<file path="src/rtl/bram_port_arbiter.sv">
// Two-requester arbiter sharing one block-RAM port, with registered issue
// and a latency-matched tag pipe that steers read data back to its owner.
module bram_port_arbiter #(
  parameter int DATA     = 8,
  parameter int ADDR     = 15,
  parameter int RD_LAT   = 1,
  parameter int ARB_MODE = 0
) (
  input  logic            clk,
  input  logic            rst,
  input  logic            r0_req,
  input  logic            r0_wr,
  input  logic [ADDR-1:0] r0_addr,
  input  logic [DATA-1:0] r0_din,
  output logic            r0_ack,
  output logic            r0_rvalid,
  input  logic            r1_req,
  input  logic            r1_wr,
  input  logic [ADDR-1:0] r1_addr,
  input  logic [DATA-1:0] r1_din,
  output logic            r1_ack,
  output logic            r1_rvalid,
  output logic [DATA-1:0] rdata,
  output logic            m_en,
  output logic            m_wr,
  output logic [ADDR-1:0] m_addr,
  output logic [DATA-1:0] m_din,
  input  logic [DATA-1:0] m_dout
);

  logic            gnt0;
  logic            gnt1;
  logic            xfer;
  logic            sel_wr;
  logic [ADDR-1:0] sel_addr;
  logic [DATA-1:0] sel_din;

  logic            last_gnt_q;
  logic            last_gnt_d;
  logic            m_en_q;
  logic            m_en_d;
  logic            m_wr_q;
  logic            m_wr_d;
  logic [ADDR-1:0] m_addr_q;
  logic [ADDR-1:0] m_addr_d;
  logic [DATA-1:0] m_din_q;
  logic [DATA-1:0] m_din_d;

  // stage k holds the tag of an access issued k+1 cycles ago
  logic [RD_LAT:0] tag_vld_q;
  logic [RD_LAT:0] tag_vld_d;
  logic [RD_LAT:0] tag_own_q;
  logic [RD_LAT:0] tag_own_d;

  always_comb begin
    gnt0 = 1'b0;
    gnt1 = 1'b0;
    if (!rst) begin
      unique case ({r0_req, r1_req})
        2'b10: gnt0 = 1'b1;
        2'b01: gnt1 = 1'b1;
        2'b11: begin
          // last_gnt_q high means r1 won last, so r0 gets the tie
          if (ARB_MODE != 0 || last_gnt_q) gnt0 = 1'b1;
          else gnt1 = 1'b1;
        end
        default: ;
      endcase
    end
  end

  assign r0_ack = gnt0;
  assign r1_ack = gnt1;
  assign xfer   = gnt0 | gnt1;

  always_comb begin
    sel_wr   = r0_wr;
    sel_addr = r0_addr;
    sel_din  = r0_din;
    if (gnt1) begin
      sel_wr   = r1_wr;
      sel_addr = r1_addr;
      sel_din  = r1_din;
    end
  end

  always_comb begin
    last_gnt_d = last_gnt_q;
    m_en_d     = xfer;
    m_wr_d     = xfer & sel_wr;
    m_addr_d   = m_addr_q;
    m_din_d    = m_din_q;
    if (xfer) begin
      last_gnt_d = gnt1;
      m_addr_d   = sel_addr;
      m_din_d    = sel_din;
    end
    tag_vld_d = {tag_vld_q[RD_LAT-1:0], xfer & ~sel_wr};
    tag_own_d = {tag_own_q[RD_LAT-1:0], gnt1};
  end

  always_ff @(posedge clk) begin
    if (rst) begin
      last_gnt_q <= 1'b1;
      m_en_q     <= 1'b0;
      m_wr_q     <= 1'b0;
      m_addr_q   <= '0;
      m_din_q    <= '0;
      tag_vld_q  <= '0;
      tag_own_q  <= '0;
    end else begin
      last_gnt_q <= last_gnt_d;
      m_en_q     <= m_en_d;
      m_wr_q     <= m_wr_d;
      m_addr_q   <= m_addr_d;
      m_din_q    <= m_din_d;
      tag_vld_q  <= tag_vld_d;
      tag_own_q  <= tag_own_d;
    end
  end

  assign m_en   = m_en_q;
  assign m_wr   = m_wr_q;
  assign m_addr = m_addr_q;
  assign m_din  = m_din_q;

  assign r0_rvalid = tag_vld_q[RD_LAT] & ~tag_own_q[RD_LAT];
  assign r1_rvalid = tag_vld_q[RD_LAT] &  tag_own_q[RD_LAT];

  // unregistered pass of RAM data, forced to zero outside a return slot
  assign rdata = tag_vld_q[RD_LAT] ? m_dout : '0;

endmodule

</file>
<file path="config.mk">
export PLATFORM = ihp-sg13g2
export DESIGN_NAME = bram_port_arbiter
export DESIGN_NICKNAME = d
export VERILOG_FILES = /design/src/rtl/bram_port_arbiter.sv
export SDC_FILE = /design/constraint.sdc
export NUM_CORES = 1
export LEC_CHECK = 0
export BUFFER_PORTS_ARGS = -buffer_cell sg13g2_buf_2
export CAP_MARGIN = 0
export CELL_PAD_IN_SITES_DETAIL_PLACEMENT = 2
export CELL_PAD_IN_SITES_GLOBAL_PLACEMENT = 2
export CORE_MARGIN = 22
export CORE_UTILIZATION = 29
export DETAILED_ROUTE_END_ITERATION = 10
export PLACE_DENSITY = 0.91
export SLEW_MARGIN = 25
export SYNTH_ARGS = -nofsm -noshare
export SYNTH_HDL_FRONTEND = slang
export SYNTH_SLANG_ARGS = --single-unit
export TNS_END_PERCENT = 50
</file>
<file path="constraint.sdc">
create_clock -name clk -period 0.9 [get_ports clk]
set_input_delay 0.135 -clock clk [delete_from_list [all_inputs] [get_ports clk]]
set_output_delay 0.135 -clock clk [all_outputs]
set_load 0.01 [all_outputs]
</file>
== After elaboration in Yosys (flattened, before gate mapping) ==
Cells that the tools add are included.
Word-level totals
  flip-flop bits (word level): 30
  bits in latches: 0
  bits in writable memories: 0
  bits in read-only memories: 0
  input port bits: 60
  output and inout bits: 37
  logic and storage cells: 27
  memories: 0
Operators by class
  add/subtract/negate cells: 0
  multiply operators: 0
  divide/modulo/power cells: 0
  magnitude comparators: 0
  equality and inequality tests: 3
  shifts and indexed selects: 0
  multiplexer cells: 10
  bitwise operators: 7
  reductions and logical operators: 0
Operator list (count)
  8-bit two-way mux: 2
  15-bit two-way mux: 1
  1-bit two-way mux: 5
  1-bit AND: 4
  2-bit == test (second input constant): 2
  1-bit case mux with 2 select lines: 2
  2-bit by 1-bit == test with 1-bit output (second input constant): 1
  1-bit NOT: 2
  1-bit bitwise OR: 1

== Logic depth before layout (Yosys ltp) ==
Gate-level depths: netlist of run 1.
  depth in word-level cells: 6
  gate-level depth with buffers: 5

== Worst setup path after synthesis of run 1 ==
OpenSTA, ideal clock, no wires.
  path kind: register to register
  from: register last_gnt_q
  to: register m_addr_q[14] (netlist: m_addr[14])
  library setup time: 0.116 ns
  arrival: 0.612 ns
  required time: 0.784 ns
  slack: 0.173 ns
  stages on the path, launching flop included: 5
  clock period less this slack: 0.727 ns
  cell sequence: dfrbpq_1 > nand2_2 > buf_1 > a221oi_1 > or3_1
On the way
  cells in the longest elaborated chain, start to end: 4
  elaborated cells between the ends (all ways): 8
  those cells by class: mux: 7; bitwise: 1
Ends and longest elaborated chain
  from (decl): RTL line 38  | logic last_gnt_q;
  from (signal assigned): RTL line 112  | last_gnt_q <= last_gnt_d;
  1-bit two-way mux: RTL line 64  | if (ARB_MODE != 0 || last_gnt_q) gnt0 = 1'b1;
  1-bit case mux with 2 select lines: RTL line 59  | unique case ({r0_req, r1_req})
  1-bit two-way mux: RTL line 58  | if (!rst) begin
  15-bit two-way mux or 1-bit bitwise OR (tied branches): RTL line 80, 74
  to (signal assigned): RTL line 115  | m_addr_q <= m_addr_d;
  to (decl): RTL line 44  | logic [ADDR-1:0] m_addr_q;
Several ways; a longest one is shown, not always the timed one.
A chain may end at the register's enable or synchronous reset.

== Final worst setup path of run 1 ==
  from: register last_gnt_q
  to: output port r1_ack
On the way
  cells in the longest elaborated chain, start to end: 3
Ends and longest elaborated chain
  1-bit two-way mux: RTL line 64
  1-bit case mux with 2 select lines: RTL line 59
  1-bit two-way mux: RTL line 58
  to (decl): RTL line 21  | output logic r1_ack,
No other way between the ends.

==> results of run 1 <==
## kinds of logic after synthesis
logic type      after synthesis  share of synthesized area
other cells                   1                   0.002188
compound gates               28                     0.1171
flops                        30                     0.4431
simple gates                112                     0.3616
buf+inv                      25                    0.07604
## sequential cells by signal (all words and copies together), names as in the netlist
signal / cells
tag_own_q: 2
m_wr: 1
m_addr: 15
tag_vld_q: 2
m_en: 1
last_gnt_q: 1
m_din: 8
## cells in the mapped netlist
cell type / count
tiehi: 1
a21o_1: 1
buf_8: 3
nor2b_1: 3
dfrbpq_1: 30
o21ai_1: 1
buf_2: 12
or3_1: 23
buf_1: 5
nand2b_1: 23
and3_1: 24
inv_1: 4
nor2b_2: 1
a221oi_1: 24
a21oi_1: 2
nand3_1: 1
nor3_2: 1
buf_4: 1
nand2_2: 1
and2_1: 35
## how the worst max path moves through the flow
stage	endpoint	slack, ns	cells past startpoint
4_1_cts	r1_ack	0.01	4
2_1_floorplan	m_addr[14]$_SDFFE_PP0P_	0.17	4
3_3_place_gp	m_wr$_SDFF_PP0_	0.004	5
6_report	r1_ack	0.03	4
3_5_place_dp	m_addr[14]$_SDFFE_PP0P_	-0.04	6
5_1_grt	r0_ack	-0.02	4
## repair_timing
| action | CTS | global route |
|---|---|---|
| endpoints found under the setup margin | 9 | 4 |
| hold endpoints to repair | 0 | 0 |
| resized for setup | 5 | 1 |
| setup buffers | 0 | 0 |
| pin swaps | 0 | 1 |
## where the power goes
part           internal, mW  total (mW)  switching, mW
clock                 0.372       0.715          0.343
sequential             1.92        1.96         0.0318
combinational         0.305       0.557          0.252
## layer usage
metal / global-route usage / up-vias / wire [um]
Metal1: - / 1009 / -
Metal2: 0.1694 / 861 / 6300
Metal3: 0.09204 / 5 / 4282
Metal4: 0 / 0 / 39
Metal5: 0 / - / 0
## area by class of cell
cell class | instances | share of cell area
multi-input cells | 140 | 0.3249
flip-flops and latches | 30 | 0.3005
repair buffers | 141 | 0.2968
tie cells | 30 | 0.04441
clock buffers | 9 | 0.02665
inverters | 4 | 0.004441
clock inverters | 2 | 0.002221
## metrics by stage
stage                 util  instances
finish              0.4347        356
global route        0.4347        356
CTS                 0.4345        356
detailed placement  0.4199        345
global placement    0.4199        345
floorplan                -        225
## cells in the final DEF (no fill, tap or decap), drive strengths merged
cell type	n
buf	150
and2	35
tiehi	30
dfrbpq	30
and3	24
a221oi	24
nand2b	23
or3	23
inv	6
nor2b	4
a21oi	2
nand3	1
a21o	1
o21ai	1
nand2	1
nor3	1
==> metrics, run 1 <==
outcome finished, final reports clean; die width ~150 um; Area growth syn-to-layout 47.81%; Crit path buffers/inverters 2; count of final hold-check violations 0; Synth cell types 20; vias per cell about 5.3; wire per inst 29.84 um; clock skew slightly above 0.003 ns; CTS buffer count 9; synthesized area 3317 um2; Port Buf Inserts 96; FF-to-FF End m_addr[12]$_SDFFE_PP0P_; DR vias ~1900; fill count about 760; number of global-route vias before repair 2125; H-tree lvl count 3; first-pass GRT wire length about 15 mm; post-synthesis sequential element count 30; Crit. End Element output port; syn_area_per_cell ~17 um2; Initial Util 0.2941; CP Class flop to output port; sequential area share after synthesis 0.4431; row cnt 28; Worst-path clk slew 0.04 ns; startpoint types flop; DP Area around 4700 um2; drt total wl approximately 11 mm; Crit Path Max Fanout 8; setup slack after layout about 0.034 ns; VDD IR max around 3.4 mV; CP Launch Point last_gnt_q$_SDFFE_PP1P_; final setup fails 0; Cell Pwr Density 658.5 nW/um2; max-cap violations 0; crit path DAT between 0.7 and 0.8 ns; drt drc 0; WP data required approximately 0.76 ns; delay-heaviest family, CP flip-flops; n_taps 0; share of the synthesized area in the top cell type 0.4431; Worst-Skew Late Latency roughly 0.22 ns; FMAX roughly 1200 MHz; hold buffer count at cts 0; largest net degree at the start of global routing 9; multi-input combinational cell area approximately 1600 um2; period utilization 0.9621; Final #Nets between 400 and 500; R2R setup slack 0.06 ns; post-layout min period 0.8658 ns; antenna violations before repair 0; Hold Path End last_gnt_q$_SDFFE_PP1P_; Final Slew Violations 0; max-fanout violation count 0; leak pwr 420.9 nW; Worst-Margin Slew around 0.17 ns; Root Driver buf_4; Die H roughly 150 um; clock tree buffer depth 2; clk sink count 30; GRT overflow 0; design area around 4900 um2; GR Util All Layers 0.06293; post-synthesis cell count roughly 200; Synth area leaders dfrbpq_1 44%, a221oi_1 11%, and2_1 9.6%; share of layout cells above drive strength 1 0.3876; die area roughly 23000 um2; drt initial violations 82; Slew headroom 0.9334; Setup WS pre-CTS -0.04445 ns; number of antenna diodes 0; RSZ-0062 raised after global routing yes; critical path's largest stage delay about 0.19 ns; Final ANT Viol Nets 0; largest area contributor in the netlist dfrbpq_1; worst r2r src last_gnt_q$_SDFFE_PP1P_; Cells on Worst Hold Path 2; Core Footprint roughly 11000 um2; GPL Wtd Cong roughly 0.52; Crit-path slowest cell dfrbpq_2; CTS tree built; Tot Pwr around 3.2 mW; post-DP HPWL roughly 8.8 mm; Pre-antenna DRT Iters 4; storage element area between 1000 and 1500 um2; Ports 97; setup TNS 0 ns; Hold Startpoint r0_req; R2R cell count 5; Yosys warnings 1; Min Hold Slack 0.1076 ns; worst hold path type input pin to flop; crit-path cells nand2_2 > buf_8 > and2_1 > buf_2
Power figures use the tool's default switching activity.
==> run 2, diff against run 1 <==
==> constraint.sdc (replaced) <==
create_clock -name clk -period 0.8 [get_ports clk]
set_input_delay 0.12 -clock clk [delete_from_list [all_inputs] [get_ports clk]]
set_output_delay 0.12 -clock clk [all_outputs]
set_load 0.005 [all_outputs]
==> metrics, run 2 (same netlist as run 1, synthesis figures left out) <==
largest net degree at the start of global routing 9; startpoint types flop; VDD IR max approximately 5.5 mV; Seq pwr share 0.591; Initial Util 0.2941; power share of the clock group 0.218; crit path DAT 0.79 ns; FMAX roughly 1100 MHz; internal power between 3 and 4 mW; Pre-antenna DRT Iters 4; antenna violations before repair 0; worst hold path type input pin to flop; die width around 150 um; Final ANT Viol Nets 0; Metal2 wire length ~6.6 mm; Slew headroom 0.9433; Final #Nets between 400 and 500; clock tree buffer depth 2; Port Buf Inserts 96; post-DP HPWL between 8 and 9 mm; outcome finished with violations; P_sw 714.9 uW; setup slack after layout -0.1122 ns; period utilization 1.140; Min Hold Slack ~0.09 ns; share of layout cells above drive strength 1 0.4050; Setup WS pre-CTS -0.1087 ns; CTS tree built; final setup fails 28; GRT overflow 0; combinational fraction of design power 0.191; Metal3 wire length about 4.4 mm; critical path's largest stage delay around 0.19 ns; H-tree lvl count 3; drt drc 0; Crit Path Max Fanout 2; DR vias roughly 1900; fill count between 700 and 800; number of antenna diodes 0; drt total wl 11.06 mm; CTS buffer count 9; Die H between 150 and 200 um; wire per inst 30.47 um; CP Class flop to output port; max-cap violations 0; number of global-route vias before repair roughly 2200; multi-input combinational cell area 1593 um2; die area about 23000 um2; Ports 97; Area growth syn-to-layout 56.89%; max reg flops 15; first-pass GRT wire length between 15 and 20 mm; Worst-path clk slew around 0.04 ns; max-fanout violation count 0; Worst-Margin Slew ~0.14 ns; Core Footprint 11280 um2; Root Driver buf_4; crit-path cells buf_1 > inv_2 > a21oi_2 > and2_1 > buf_2; failing checks setup timing; clk sink count 30; Cell Pwr Density between 700 and 800 nW/um2; storage element area 1473 um2; commonest non-fill, non-tap cell in the layout buf_2; vias per cell approximately 5.3; most frequent cells in the layout 103 x buf_2, 35 x and2_1, 30 x tiehi; n_taps 0; Crit. End Element output port; leak pwr about 410 nW; row cnt 28; RSZ-0062 raised after global routing yes; GPL Wtd Cong approximately 0.52; count of final hold-check violations 0; hold buffer count at cts 0; switching share of power 0.1918; Worst-Skew Late Latency approximately 0.23 ns; Metal4 wire length around 91 um; drt initial violations just over 100; clock skew around 0.0062 ns; WP data required 0.68 ns; Crit-path slowest cell dfrbpq_2; GR Util All Layers 0.06465; Final Slew Violations 0; post-layout min period 0.9122 ns
-- run 2: power groups by stage --
stage	registers, mW	logic, mW	clock network, mW
2_1_floorplan	2.21	0.252	0
3_3_place_gp	2.22	0.589	0
3_5_place_dp	2.22	0.609	0
4_1_cts	2.20	0.640	0.844
5_1_grt	2.21	0.770	0.911
6_report	2.20	0.713	0.813
-- run 2: final cells by class --
type | instances | area share
tie cells | 30 | 0.04184
flip-flops and latches | 30 | 0.2831
clock inverters | 2 | 0.002092
inverters | 4 | 0.004533
multi-input cells | 140 | 0.3061
clock buffers | 9 | 0.02510
repair buffers | 148 | 0.3372
-- run 2: final timing paths --
check	start	end	slack (ns)	cells past startpoint
hold reg to reg	tag_vld_q[0]$_SDFF_PP0_	tag_vld_q[1]$_SDFF_PP0_	0.27	1
setup / recovery	last_gnt_q$_SDFFE_PP1P_	r0_ack	-0.11	5
setup reg to reg	last_gnt_q$_SDFFE_PP1P_	m_addr[14]$_SDFFE_PP0P_	-0.10	6
hold / removal	r0_req	last_gnt_q$_SDFFE_PP1P_	0.09	2
-- run 2: what timing repair did --
item / CTS / global route
setup buffers: 3 / 1
resized for setup: 13 / 12
pin swaps: 10 / 21
endpoints found under the setup margin: 30 / 36
cloned: 0 / 0
-- run 2: layer usage --
metal | share of wire | GRT usage
Metal2 | 0.60 | 0.1750
Metal3 | 0.39 | 0.09378
Metal4 | 0.0082 | 0
Metal5 | 0 | 0
-- run 2: through the flow --
step	total power, mW	utilization	TNS [ns]	instance area [um2]	cells
after floorplan	2.466	-	0	3527	225
after global placement	2.805	0.4233	-1.637	4774	348
after detailed placement	2.829	0.4233	-2.041	4774	348
after CTS	3.686	0.4435	-2.150	5002	362
after global routing	3.890	0.4614	-3.384	5204	363
final	3.728	0.4614	-1.727	5204	363
-- run 2: critical path: cells and delay by family (launching register included) --
kind / cells / cell delay (ns)
buffers and inverters: 3 / 0.20
DFF: 1 / 0.19
and+or+nand+nor: 1 / 0.10
AOI/OAI and AO/OA: 1 / 0.07
